**src/rtl/video_ddr_arbiter.sv**
```systemverilog
// video_ddr_arbiter
//   Round-robin arbiter between a video write path and a video read path that
//   share one AXI master engine. Only one transaction is outstanding at a time.
//   A watchdog aborts a transaction whose completion never arrives.
//
// Ports
//   i_clk, i_reset                 clock, asynchronous active-high reset
//   i_ddr_init_done                DDR calibration done (asynchronous, synchronized here)
//   i_wr_req/addr/burst_len        write-side burst request (level, held until grant)
//   i_wr_frame_reset               write-side frame reset (makes the side ineligible)
//   i_rd_*                         read-side equivalents
//   o_wr_gnt, o_rd_gnt             one-cycle grant pulses, the cycle after the handshake
//   o_cmd_vld/rnw/addr/len         command to the AXI engine, accepted with i_cmd_rdy
//   i_cmd_done                     one-cycle completion pulse from the engine
//   o_timeout                      one-cycle watchdog expiry pulse
//   o_busy                         FSM is not idle
module video_ddr_arbiter #(
  parameter int AXI_ADDR_WIDTH = 32,
  parameter int AXI_DATA_WIDTH = 128,
  parameter int TIMEOUT_CYCLES = 4096
) (
  input  logic                      i_clk,
  input  logic                      i_reset,
  input  logic                      i_ddr_init_done,
  input  logic                      i_wr_req,
  input  logic [AXI_ADDR_WIDTH-1:0] i_wr_addr,
  input  logic [7:0]                i_wr_burst_len,
  input  logic                      i_wr_frame_reset,
  input  logic                      i_rd_req,
  input  logic [AXI_ADDR_WIDTH-1:0] i_rd_addr,
  input  logic [7:0]                i_rd_burst_len,
  input  logic                      i_rd_frame_reset,
  output logic                      o_wr_gnt,
  output logic                      o_rd_gnt,
  output logic                      o_cmd_vld,
  output logic                      o_cmd_rnw,
  output logic [AXI_ADDR_WIDTH-1:0] o_cmd_addr,
  output logic [7:0]                o_cmd_len,
  input  logic                      i_cmd_rdy,
  input  logic                      i_cmd_done,
  output logic                      o_timeout,
  output logic                      o_busy
);

  localparam int ALIGN_BITS = $clog2(AXI_DATA_WIDTH / 8);
  localparam int WD_W       = ($clog2(TIMEOUT_CYCLES) > 16) ? $clog2(TIMEOUT_CYCLES) : 16;
  localparam logic [WD_W-1:0] WD_LAST = WD_W'(TIMEOUT_CYCLES - 1);

  typedef enum logic [1:0] {
    S_IDLE  = 2'd0,
    S_ISSUE = 2'd1,
    S_BUSY  = 2'd2
  } state_t;

  // Clear the low address bits so every command starts on a data-bus boundary.
  function automatic logic [AXI_ADDR_WIDTH-1:0] f_align(input logic [AXI_ADDR_WIDTH-1:0] addr);
    logic [AXI_ADDR_WIDTH-1:0] mask;
    mask = '1;
    mask = mask << ALIGN_BITS;
    return addr & mask;
  endfunction

  logic [1:0]                r_rst_sync;
  logic                      w_rst;
  logic [1:0]                r_init_sync;
  logic                      w_init_ok;
  logic                      w_wr_elig;
  logic                      w_rd_elig;
  logic                      w_pick_rd;
  logic                      w_gnt_frame_reset;

  state_t                    r_state;
  logic                      r_last_rd;
  logic [WD_W-1:0]           r_wdog;
  logic                      r_cmd_vld;
  logic                      r_cmd_rnw;
  logic [AXI_ADDR_WIDTH-1:0] r_cmd_addr;
  logic [7:0]                r_cmd_len;
  logic                      r_wr_gnt;
  logic                      r_rd_gnt;
  logic                      r_timeout;
  logic                      r_busy;

  // Reset asserts asynchronously but releases only after two clock edges,
  // so no flop sees a reset release close to the clock edge.
  always_ff @(posedge i_clk or posedge i_reset) begin
    if (i_reset) r_rst_sync <= 2'b11;
    else         r_rst_sync <= {r_rst_sync[0], 1'b0};
  end
  assign w_rst = r_rst_sync[1];

  always_ff @(posedge i_clk or posedge w_rst) begin
    if (w_rst) r_init_sync <= 2'b00;
    else       r_init_sync <= {r_init_sync[0], i_ddr_init_done};
  end
  assign w_init_ok = r_init_sync[1];

  assign w_wr_elig = i_wr_req & ~i_wr_frame_reset;
  assign w_rd_elig = i_rd_req & ~i_rd_frame_reset;
  // With both sides eligible the side not granted last wins.
  assign w_pick_rd = (w_wr_elig & w_rd_elig) ? ~r_last_rd : w_rd_elig;
  assign w_gnt_frame_reset = r_cmd_rnw ? i_rd_frame_reset : i_wr_frame_reset;

  always_ff @(posedge i_clk or posedge w_rst) begin
    if (w_rst) begin
      r_state    <= S_IDLE;
      r_last_rd  <= 1'b1;
      r_wdog     <= '0;
      r_cmd_vld  <= 1'b0;
      r_cmd_rnw  <= 1'b0;
      r_cmd_addr <= '0;
      r_cmd_len  <= '0;
      r_wr_gnt   <= 1'b0;
      r_rd_gnt   <= 1'b0;
      r_timeout  <= 1'b0;
      r_busy     <= 1'b0;
    end else begin
      r_wr_gnt  <= 1'b0;
      r_rd_gnt  <= 1'b0;
      r_timeout <= 1'b0;
      case (r_state)
        S_IDLE: begin
          if (w_init_ok && (w_wr_elig || w_rd_elig)) begin
            r_state    <= S_ISSUE;
            r_busy     <= 1'b1;
            r_cmd_vld  <= 1'b1;
            r_cmd_rnw  <= w_pick_rd;
            r_cmd_addr <= f_align(w_pick_rd ? i_rd_addr : i_wr_addr);
            r_cmd_len  <= w_pick_rd ? i_rd_burst_len : i_wr_burst_len;
          end
        end
        S_ISSUE: begin
          // The handshake takes precedence over a simultaneous frame reset.
          if (i_cmd_rdy) begin
            r_state   <= S_BUSY;
            r_cmd_vld <= 1'b0;
            r_wdog    <= '0;
            r_wr_gnt  <= ~r_cmd_rnw;
            r_rd_gnt  <= r_cmd_rnw;
            r_last_rd <= r_cmd_rnw;
          end else if (w_gnt_frame_reset) begin
            r_state   <= S_IDLE;
            r_busy    <= 1'b0;
            r_cmd_vld <= 1'b0;
          end
        end
        S_BUSY: begin
          if (i_cmd_done) begin
            r_state <= S_IDLE;
            r_busy  <= 1'b0;
          end else if (r_wdog == WD_LAST) begin
            r_state   <= S_IDLE;
            r_busy    <= 1'b0;
            r_timeout <= 1'b1;
          end else begin
            r_wdog <= r_wdog + 1'b1;
          end
        end
        default: begin
          r_state   <= S_IDLE;
          r_busy    <= 1'b0;
          r_cmd_vld <= 1'b0;
        end
      endcase
    end
  end

  assign o_wr_gnt   = r_wr_gnt;
  assign o_rd_gnt   = r_rd_gnt;
  assign o_cmd_vld  = r_cmd_vld;
  assign o_cmd_rnw  = r_cmd_rnw;
  assign o_cmd_addr = r_cmd_addr;
  assign o_cmd_len  = r_cmd_len;
  assign o_timeout  = r_timeout;
  assign o_busy     = r_busy;

endmodule

```
**config.mk**
```make
export PLATFORM = asap7
export DESIGN_NAME = video_ddr_arbiter
export DESIGN_NICKNAME = d
export VERILOG_FILES = /design/src/rtl/video_ddr_arbiter.sv
export SDC_FILE = /design/constraint.sdc
export NUM_CORES = 1
export LEC_CHECK = 0
export BUFFER_PORTS_ARGS = -buffer_cell BUFx4_ASAP7_75t_R
export CAP_MARGIN = 10
export CELL_PAD_IN_SITES_DETAIL_PLACEMENT = 0
export CELL_PAD_IN_SITES_GLOBAL_PLACEMENT = 2
export CORE_ASPECT_RATIO = 0.6
export CORE_MARGIN = 3
export CORE_UTILIZATION = 33
export CORNER = TC
export DETAILED_ROUTE_END_ITERATION = 10
export PLACE_DENSITY_LB_ADDON = 0.15
export RECOVER_POWER = 25
export SLEW_MARGIN = 20
export SYNTH_ARGS = -nofsm -noshare
export SYNTH_HDL_FRONTEND = slang
export SYNTH_SLANG_ARGS = --single-unit
```
**constraint.sdc**
```tcl
# times in ps, capacitances in fF
create_clock -name i_clk -period 350 [get_ports i_clk]
set_input_delay 70 -clock i_clk [delete_from_list [all_inputs] [get_ports i_clk]]
set_output_delay 70 -clock i_clk [all_outputs]
set_load 3 [all_outputs]
```
* After elaboration in Yosys (flattened, before gate mapping)
Index checks and enable logic that the tools add are counted.
** Word-level totals
- Output and inout port bits :: 46
- Bits of input ports :: 89
- Logic and storage cells :: 72
- Bits in registers :: 65
** Cells by class
- Mux-type cells :: 29
- Equality and inequality tests :: 11
- Reductions and logical operators :: 10
- $add $sub $neg :: 1
- Bitwise logic cells :: 8
** Operators by type and width (number)
- 2-to-1 mux 16 bit :: 3
- 2-to-1 mux 32 bit :: 1
- case mux 16 bit (2 select lines) :: 1
- adder 16 x 1 -> 16 bit, second input constant :: 1
- == test 16 x 12 -> 1 bit, second input constant :: 1
- 2-to-1 mux 1 bit :: 15
- != test 2 bit, second input constant :: 6
- 2-to-1 mux 2 bit :: 5
- 2-to-1 mux 8 bit :: 1
- AND reduction 4 bit :: 2
- != test 3 bit, second input constant :: 2
- case mux 1 bit (3 select lines) :: 2
- case mux 2 bit (3 select lines) :: 1
- AND reduction 3 bit :: 2
- inverter 1 bit :: 5
- AND reduction 2 bit :: 2
- AND 1 bit :: 3
- == test 2 x 1 -> 1 bit, second input constant :: 1
- == test 2 bit, second input constant :: 1
- logical NOT 2 bit :: 1
- nonzero test 2 bit :: 1
- logical AND 1 bit :: 1
- logical OR 1 bit :: 1

* Depth between registers and ports, before layout
Gate-level depths: netlist of run 1.
- Depth after elaboration :: 6
- Depth in mapped cells :: 8
- Depth with buffers taken out :: 6

* Worst setup path after synthesis of run 1
Ideal clock, no wire load.
- Kind :: reg2reg
- Start point :: register r_wdog[10]
- End point :: register r_wdog[1]
- Clock period less this slack :: 296.5 ps
- Data required time :: 331.0 ps
- Stages on the path, launching flop included :: 8
- Arrival :: 277.5 ps
- Setup time :: 19.0 ps
- Slack :: 53.5 ps
- Buffers on the path :: 2
- Path through :: DFFASRHQNx1 OR5x1 OR3x1 BUFx6f OAI21x1 BUFx6f AO32x1 OA21x2
** On the way
- Longest elaborated chain between the ends :: 3
** RTL lines
- start, declared :: RTL line 74 : logic [WD_W-1:0] r_wdog;
- start signal, assigned :: RTL line 156 : r_wdog <= r_wdog + 1'b1;
- == test 16 x 12 -> 1 bit :: RTL line 151 : end else if (r_wdog == WD_LAST) begin
- != test 2 bit (no line)
- AND reduction 4 bit (no line)
No other way between the ends.
A chain may end at the register's enable or synchronous reset.

* Worst setup path in the final report of run 1
- Start point :: register r_wdog[10]
- End point :: register r_wdog[13]
** On the way
- Longest elaborated chain between the ends :: 4
- Elaborated cells on any way between the ends :: 7
- Classes of those cells :: add/sub (1); eq/ne (2); mux (3); reduce/logical (1)
** RTL lines
- adder 16 x 1 -> 16 bit :: RTL line 156
- 2-to-1 mux 16 bit :: RTL line 151
- 2-to-1 mux 16 bit :: RTL line 148 : if (i_cmd_done) begin
- case mux 16 bit (2 select lines) :: RTL line 121 : case (r_state)
Parallel ways exist; a longest one is shown, timed or not. The select of a mux whose other input is x is not followed.

==> results.yml, run 1 <==
outcome:
  outcome: "complete, no violations"
timing:
  fin_skew_ps: 4.77
  slew_headroom: 0.598
  timing.setup.tns_ps: 0
  rsz0062_at_grt: "false"
  period_minus_slack_ps: 306
  setup_viol: 0
  hold_violations: 0
  fmax_mhz: 3270
  slew_violations: 0
  tightest_slew_ps: 129
  period_share: 0.875
place:
  dp.cells: 648
  portBuffers: 122
  hpwlAfterDp_um: 1220
  placed_area_um2: 70.0
  gp_congestion: 0.544
pwr:
  cellPowerDensity_mw_per_mm2: 11800
  totalPowerFinal_w: 0.000849
  power_leakage_nw: 54.6
  ir_drop_v: 0.00343
critical_path:
  r2r_slack_ps: 44
  endpoint_kind: "register"
  arrival_ps: 349
  worstPathMaxFanout: 12
  crit_type: "reg2reg"
  required_ps: 393
  cp-start-kind: "register"
grt:
  grt_max_degree: 57
  first_global_vias: 4090
  grt.overflow.total: 0
  grt_usage: 0.0527
  grt_pass1_wl_um: 2320
finish:
  diodes: 0
  final_util: 0.464
  final_common_cell: "BUFx4"
  final_area_um2: 71.7
  drive_gt1_frac: 0.368
  syn2layout_area_growth_pct: 34.7
  finalNetCount: 678
  stdcell_count: 663
  layout_common_cells: "BUFx4 (131), DFFASRHQNx1 (65), TIEHIx1 (65)"
floorplanning:
  die_h_um: 15.8
  die_w_um: 22.4
  rows: 35
  start_util: 0.344
  core-area_um2: 155
  fp.dieArea_um2: 355
  io_pins: 135
clocking:
  ctsResizeCount: 0
  post-cts-setup-buffer-count: 0
  holdBufCountCts: 0
  cts_made_buffers: 9
  htree_levels: 3
  cts.path.max_buffers: 2
  clock-sinks: 65
  clkTransAtPathRegs_ps: 23
  cts-root-buf: "BUFx4"
  clock_latency_ps: 63
  cts_tree: "done"
worst_hold_path:
  hold_class: "in2async"
logic_synthesis:
  syn_area_per_cell_um2: 0.133
  synth_top_area_share: 0.463
  ys_seq_area_frac: 0.463
  synth_warnings: 1
  synth_cells: 400
  ys_types: 29
  synth_area_leaders: "DFFASRHQNx1 (46%), OA21x2 (8.6%), AO21x1 (6.9%), AND3x1 (6.7%), NAND2x1 (6.7%)"
  synth_area_leader_cell: "DFFASRHQNx1"
  netlist_area_um2: 53.2
  synth_seq_cells: 65
  synthArstFlopShare: 1.00
  yosys_most_used_dff: "DFFASRHQNx1"
drt:
  drc_errors: 0
  vias: 4264
  firstDrtPassIters: 3
  drt_wl_total_um: 1530
  postRouteAntennaNets: 0
  drt_iter0_drc: 143
  routedWlPerCell_um: 2.31
  viasPerCell: 6.43
flow_run:
  drv_cap: 0
==> cell type report <==
type / count / area (um^2)
Multi-Input combinational cell: 239 / 23.2
Fill cell: 874 / 82.9
Clock buffer: 14 / 1.75
Sequential cell: 65 / 24.6
Inverter: 65 / 2.87
Tie cell: 70 / 3.06
Clock inverter: 1 / 0.0729
Tap cell: 70 / 2.04
Timing Repair Buffer: 139 / 14.1
==> synth_stat cells (3+ instances only) <==
library cell   n
OR3x1          9
NAND2x1       41
OR2x2          4
BUFx6f         4
INVx1         63
OR4x1          6
BUFx2         25
AND2x2         6
AO21x1        42
AND4x1         3
OAI21x1       12
OR5x1          3
DFFASRHQNx1   65
AO32x1         7
NOR2x1         7
AND3x1        41
OA21x2        45
==> worst max-delay path, stage by stage (launching register included) <==
cell,delay (ps)
DFFASRHQNx1,81
OR5x1,53
OR3x1,36
BUFx3,27
OA21x2,42
OR3x1,38
OAI21x1,9
==> kinds of logic after synthesis <==
kind of cell    after synthesis  share of synthesized area
other cells                   2                    0.00164
simple gates                123                      0.208
flops                        65                      0.463
compound gates              114                      0.222
buf+inv                      94                     0.0991
xor+xnor                      2                    0.00602
==> layer usage <==
metal	up-vias	wire length, um	GRT usage	part of all wire
M4	81	241	0.0418	0.16
M2	2281	567	0.108	0.37
M6	0	0	0	0
M7	-	0	0	0
M1	1630	-	-	-
M3	270	577	0.0820	0.38
M5	2	148	0.0321	0.096
==> where the power goes <==
| part | switching (W) | internal, W |
|---|---|---|
| logic | 0.000170 | 0.000194 |
| clock network | 0.0000766 | 0.0000928 |
| registers | 0.0000451 | 0.000270 |
==> sequential cells by signal (all words and copies together) (netlist names), 2 cells and up <==
register     flops
o_cmd_len        8
r_init_sync      2
o_cmd_addr      28
r_wdog          16
r_state          2
r_rst_sync       2
==> stage by stage <==
step	hold slack (ps)	worst slack [ps]
after global placement	47.3	45.8
after CTS	11.4	41.5
final	14.0	43.8
after detailed placement	47.7	40.7
after global routing	7.73	32.2
after floorplan	46.6	53.1
==> worst paths after layout <==
kind,startpoint,endpoint,cells after the start
max in group asynchronous,r_rst_sync[1]$_DFF_PP1_,r_last_rd$_DFFE_PP1P_,1
max,r_wdog[10]$_DFFE_PP0P_,r_wdog[13]$_DFFE_PP0P_,6
min in group i_clk,i_ddr_init_done,r_init_sync[0]$_DFF_PP0_,1
min,i_reset,r_rst_sync[0]$_DFF_PP1_,2
max reg2reg,r_wdog[10]$_DFFE_PP0P_,r_wdog[13]$_DFFE_PP0P_,6
min reg2reg,r_init_sync[0]$_DFF_PP0_,r_init_sync[1]$_DFF_PP0_,1
Note: power is estimated with default switching activity, not from simulation.
==> inputs of run 2 (changes only) <==
--- a/config.mk
+++ b/config.mk
@@ -15,7 +15,7 @@
 export CORNER = TC
 export DETAILED_ROUTE_END_ITERATION = 10
 export PLACE_DENSITY_LB_ADDON = 0.15
-export RECOVER_POWER = 25
+export RECOVER_POWER = 50
 export SLEW_MARGIN = 20
 export SYNTH_ARGS = -nofsm -noshare
 export SYNTH_HDL_FRONTEND = slang
==> results.yml, run 2 (synthesized netlist as in run 1, its figures left out) <==
pwr:
  switching_share: 0.344
  cellPowerDensity_mw_per_mm2: 11800
  ir_drop_v: 0.00343
  seqPwrFrac: 0.371
  p_sw_w: 0.000292
  comb_power_share: 0.430
  p_clk_frac: 0.199
  intPower_w: 0.000557
  power_leakage_nw: 54.5
timing:
  slew_headroom: 0.598
  fmax_mhz: 3270
  hold_violations: 0
  fin_ws_ps: 43.8
  tightest_slew_ps: 129
  timing.setup.tns_ps: 0
  period_minus_slack_ps: 306
  rsz0062_at_grt: "false"
  period_share: 0.875
  whs_ps: 14.0
  slew_violations: 0
  setup_viol: 0
  fin_skew_ps: 4.77
clocking:
  clock_latency_ps: 63
  htree_levels: 3
  post-cts-setup-buffer-count: 0
  ctsResizeCount: 0
  cts-root-buf: "BUFx4"
  cts.path.max_buffers: 2
  cts_made_buffers: 9
  cts_tree: "done"
  clock-sinks: 65
  holdBufCountCts: 0
  clkTransAtPathRegs_ps: 23
drt:
  drt_wl_total_um: 1530
  postRouteAntennaNets: 0
  viasPerCell: 6.44
  firstDrtPassIters: 3
  drt-m2-wl_um: 567
  drt_iter0_drc: 143
  wl_m4_um: 241
  routedWlPerCell_um: 2.31
  wl_m3_um: 577
  vias: 4269
  drc_errors: 0
critical_path:
  crit_chain: "OR5x1 -> OR3x1 -> BUFx3 -> OA21x2 -> OR3x1 -> OAI21x1"
  worstRegToRegCells: 6
  slowest_stage: "DFFASRHQNx1"
  worstSetupEndpoint: "r_wdog[13]$_DFFE_PP0P_"
  crit_type: "reg2reg"
  cp-startpoint: "r_wdog[10]$_DFFE_PP0P_"
  critPathMaxStageDelay_ps: 81
  reg2reg_from: "r_wdog[10]$_DFFE_PP0P_"
  arrival_ps: 350
  reg2reg_to: "r_wdog[13]$_DFFE_PP0P_"
  cpMostUsedCell: "OR3x1"
  worstPathMaxFanout: 12
  required_ps: 393
  cp-start-kind: "register"
  endpoint_kind: "register"
  r2r_slack_ps: 44
finish:
  drive_gt1_frac: 0.368
  diodes: 0
  layout_common_cells: "BUFx4 (131), DFFASRHQNx1 (65), TIEHIx1 (65)"
  final_common_cell: "BUFx4"
  finalNetCount: 678
  final_area_um2: 71.7
  syn2layout_area_growth_pct: 34.7
  n_fill_cell: 875
  largest_register_ffs: 28
floorplanning:
  die_h_um: 15.8
  rows: 35
  fp.dieArea_um2: 355
  io_pins: 135
  start_util: 0.344
  core-area_um2: 155
  die_w_um: 22.4
place:
  hpwlAfterDp_um: 1220
  portBuffers: 122
  placed_area_um2: 70.0
  pre_cts_slack_ps: 40.7
  gp_congestion: 0.544
worst_hold_path:
  hold_class: "in2async"
flow_run:
  drv_cap: 0
grt:
  grt_max_degree: 57
  grt.overflow.total: 0
  first_global_vias: 4090
  grt_usage: 0.0527
  grt_pass1_wl_um: 2320
outcome:
  outcome: "complete, no violations"
==> run 2: changes by cell type in the layout (fill, tap and decap cells not counted) <==
cell	change
BUFx3	-1
BUFx2	+1
==> run 2: power by group through the flow <==
stage | Sequential [W] | Combinational (W) | Clock (W)
after floorplan | 0.000323 | 0.000231 | 0
after global placement | 0.000321 | 0.000370 | 0
after detailed placement | 0.000321 | 0.000371 | 0
after CTS | 0.000316 | 0.000372 | 0.000173
after global routing | 0.000320 | 0.000386 | 0.000181
final | 0.000315 | 0.000365 | 0.000169
==> run 2: routing by layer <==
layer | track usage | vias to the layer above | part of all wire
M1 | - | 1630 | -
M3 | 0.0820 | 272 | 0.38
M6 | 0 | 0 | 0
M5 | 0.0321 | 2 | 0.096
M7 | 0 | - | 0
M4 | 0.0418 | 81 | 0.16
M2 | 0.108 | 2284 | 0.37
==> run 2: layout make-up <==
class | instances | area (um^2) | share of cell area
clock buffers | 14 | 1.75 | 0.0244
clock inverters | 1 | 0.0729 | 0.00102
inverters | 65 | 2.87 | 0.0400
multi-input cells | 239 | 23.2 | 0.324
flip-flops and latches | 65 | 24.6 | 0.344
well taps | 70 | 2.04 | 0.0285
tie cells | 70 | 3.06 | 0.0427
repair buffers | 139 | 14.0 | 0.196
==> run 2: worst min-delay path by stage <==
| stage | to | slack (ps) | depth (start not counted) |
|---|---|---|---|
| CTS | r_init_sync[0]$_DFF_PP0_ | 11 | 1 |
| floorplan | r_init_sync[1]$_DFF_PP0_ | 47 | 1 |
| global route | r_init_sync[0]$_DFF_PP0_ | 8 | 1 |
| global placement | r_init_sync[1]$_DFF_PP0_ | 47 | 1 |
| detailed placement | r_init_sync[1]$_DFF_PP0_ | 48 | 1 |
| finish | r_rst_sync[0]$_DFF_PP1_ | 14 | 2 |
==> run 2: through the flow <==
| step | power [W] | utilization | instances |
|---|---|---|---|
| after floorplan | 0.000554 | - | 468 |
| after global placement | 0.000691 | 0.453 | 648 |
| after detailed placement | 0.000691 | 0.453 | 648 |
| after CTS | 0.000861 | 0.465 | 663 |
| after global routing | 0.000887 | 0.464 | 663 |
| final | 0.000849 | 0.464 | 663 |
==> run 2: worst max-delay path: cells and delay by family, from the launching register on <==
kind	cells	cell delay [ps]
AO/OA/AOI/OAI	2	51
AND/OR/NAND/NOR	3	126
flip-flops	1	81
buffers and inverters	1	27
==> inputs of run 3 (changes only) <==
--- a/config.mk
+++ b/config.mk
@@ -14,6 +14,7 @@
 export CORE_UTILIZATION = 33
 export CORNER = TC
 export DETAILED_ROUTE_END_ITERATION = 10
+export MAX_ROUTING_LAYER = M5
 export PLACE_DENSITY_LB_ADDON = 0.15
 export RECOVER_POWER = 50
 export SLEW_MARGIN = 20
==> results.yml, run 3 (synthesized netlist as in run 1, its figures left out) <==
floorplanning:
  die_w_um: 22.4
  start_util: 0.344
  io_pins: 135
  core-area_um2: 155
  fp.dieArea_um2: 355
  rows: 35
  die_h_um: 15.8
drt:
  wl_m4_um: 196
  drt_wl_total_um: 1530
  viasPerCell: 6.33
  wl_m3_um: 592
  drc_errors: 0
  routedWlPerCell_um: 2.31
  firstDrtPassIters: 3
  postRouteAntennaNets: 0
  drt_iter0_drc: 139
  drt-m2-wl_um: 616
  vias: 4192
finish:
  layout_common_cells: "BUFx4 (131), DFFASRHQNx1 (65), TIEHIx1 (65)"
  finalNetCount: 678
  final_area_um2: 71.6
  diodes: 0
  largest_register_ffs: 28
  final_common_cell: "BUFx4"
  syn2layout_area_growth_pct: 34.4
  final_util: 0.463
  drive_gt1_frac: 0.367
place:
  gp_congestion: 0.584
  portBuffers: 122
  placed_area_um2: 70.0
  hpwlAfterDp_um: 1210
critical_path:
  crit_chain: "OR5x1 -> OR3x1 -> BUFx3 -> OA21x2 -> OR3x1 -> OAI21x1"
  reg2reg_from: "r_wdog[10]$_DFFE_PP0P_"
  cp_num_buf_inv: 1
  crit_type: "reg2reg"
  endpoint_kind: "register"
  cp-start-kind: "register"
  required_ps: 394
  cp-startpoint: "r_wdog[10]$_DFFE_PP0P_"
  cpLargestDelayFamily: "simple AND/OR/NAND/NOR gates"
  worstRegToRegCells: 6
  arrival_ps: 350
  r2r_slack_ps: 44
  slowest_stage: "DFFASRHQNx1"
  cpMostUsedCell: "OR3x1"
  reg2reg_to: "r_wdog[13]$_DFFE_PP0P_"
  worstPathMaxFanout: 12
  critPathMaxStageDelay_ps: 80
timing:
  period_minus_slack_ps: 306
  setup_viol: 0
  whs_ps: 13.6
  timing.setup.tns_ps: 0
  slew_headroom: 0.632
  tightest_slew_ps: 118
  rsz0062_at_grt: "false"
  fin_skew_ps: 4.98
  period_share: 0.876
  fmax_mhz: 3260
  slew_violations: 0
  hold_violations: 0
grt:
  grt_usage: 0.0674
  first_global_vias: 3867
  grt_max_degree: 57
  grt.overflow.total: 0
  grt_pass1_wl_um: 2270
clocking:
  cts_made_buffers: 9
  post-cts-setup-buffer-count: 0
  cts_tree: "done"
  clock-sinks: 65
  htree_levels: 3
  ctsResizeCount: 0
  cts.path.max_buffers: 2
  clock_latency_ps: 63
  holdBufCountCts: 0
  clkTransAtPathRegs_ps: 22
  cts-root-buf: "BUFx4"
pwr:
  seqPwrFrac: 0.375
  power_leakage_nw: 54.4
  comb_power_share: 0.433
  totalPowerFinal_w: 0.000842
  p_clk_frac: 0.192
  p_sw_w: 0.000292
  switching_share: 0.347
  cellPowerDensity_mw_per_mm2: 11800
  intPower_w: 0.000550
  ir_drop_v: 0.00321
worst_hold_path:
  hold_class: "in2async"
outcome:
  outcome: "complete, no violations"
flow_run:
  drv_cap: 0
## run 3: cell count changes in the layout (fill, tap and decap cells not counted)
cell    change
INVx4       +1
BUFx8       -2
BUFx10      +1
INVx3       -1
## run 3: worst max-delay path by stage
stage,cells after the start,to
after floorplan,0,r_last_rd$_DFFE_PP1P_
after global placement,6,r_wdog[13]$_DFFE_PP0P_
after detailed placement,6,r_wdog[13]$_DFFE_PP0P_
after CTS,6,r_wdog[13]$_DFFE_PP0P_
after global routing,6,r_wdog[13]$_DFFE_PP0P_
final,6,r_wdog[13]$_DFFE_PP0P_
## run 3: power by group through the flow
stage	sequential [W]	clock (W)	combinational, W
floorplan	0.000323	0	0.000231
global placement	0.000321	0	0.000370
detailed placement	0.000321	0	0.000370
CTS	0.000316	0.000166	0.000372
global route	0.000320	0.000174	0.000386
finish	0.000316	0.000162	0.000364
## run 3: area by class of cell
class                           instances  area (um^2)
Fill cell                             854         83.0
Sequential cell                        65         24.6
Multi-Input combinational cell        239         23.2
Timing Repair Buffer                  139         14.0
Tie cell                               70         3.06
Inverter                               65         2.87
Tap cell                               70         2.04
Clock buffer                           13         1.60
Clock inverter                          1       0.0875
## run 3: layer usage
metal / vias up / track usage / part of all wire
M1: 1629 / - / -
M2: 2232 / 0.114 / 0.40
M3: 252 / 0.0836 / 0.39
M4: 79 / 0.0347 / 0.13
M5: 0 / 0.0253 / 0.080
M6: 0 / - / 0
M7: - / - / 0
## run 3: metrics by stage
| step | instances | setup WS (ps) |
|---|---|---|
| 2_1_floorplan | 468 | 53.1 |
| 3_3_place_gp | 648 | 45.8 |
| 3_5_place_dp | 648 | 41.0 |
| 4_1_cts | 662 | 42.4 |
| 6_report | 662 | 43.5 |
| 5_1_grt | 662 | 37.4 |
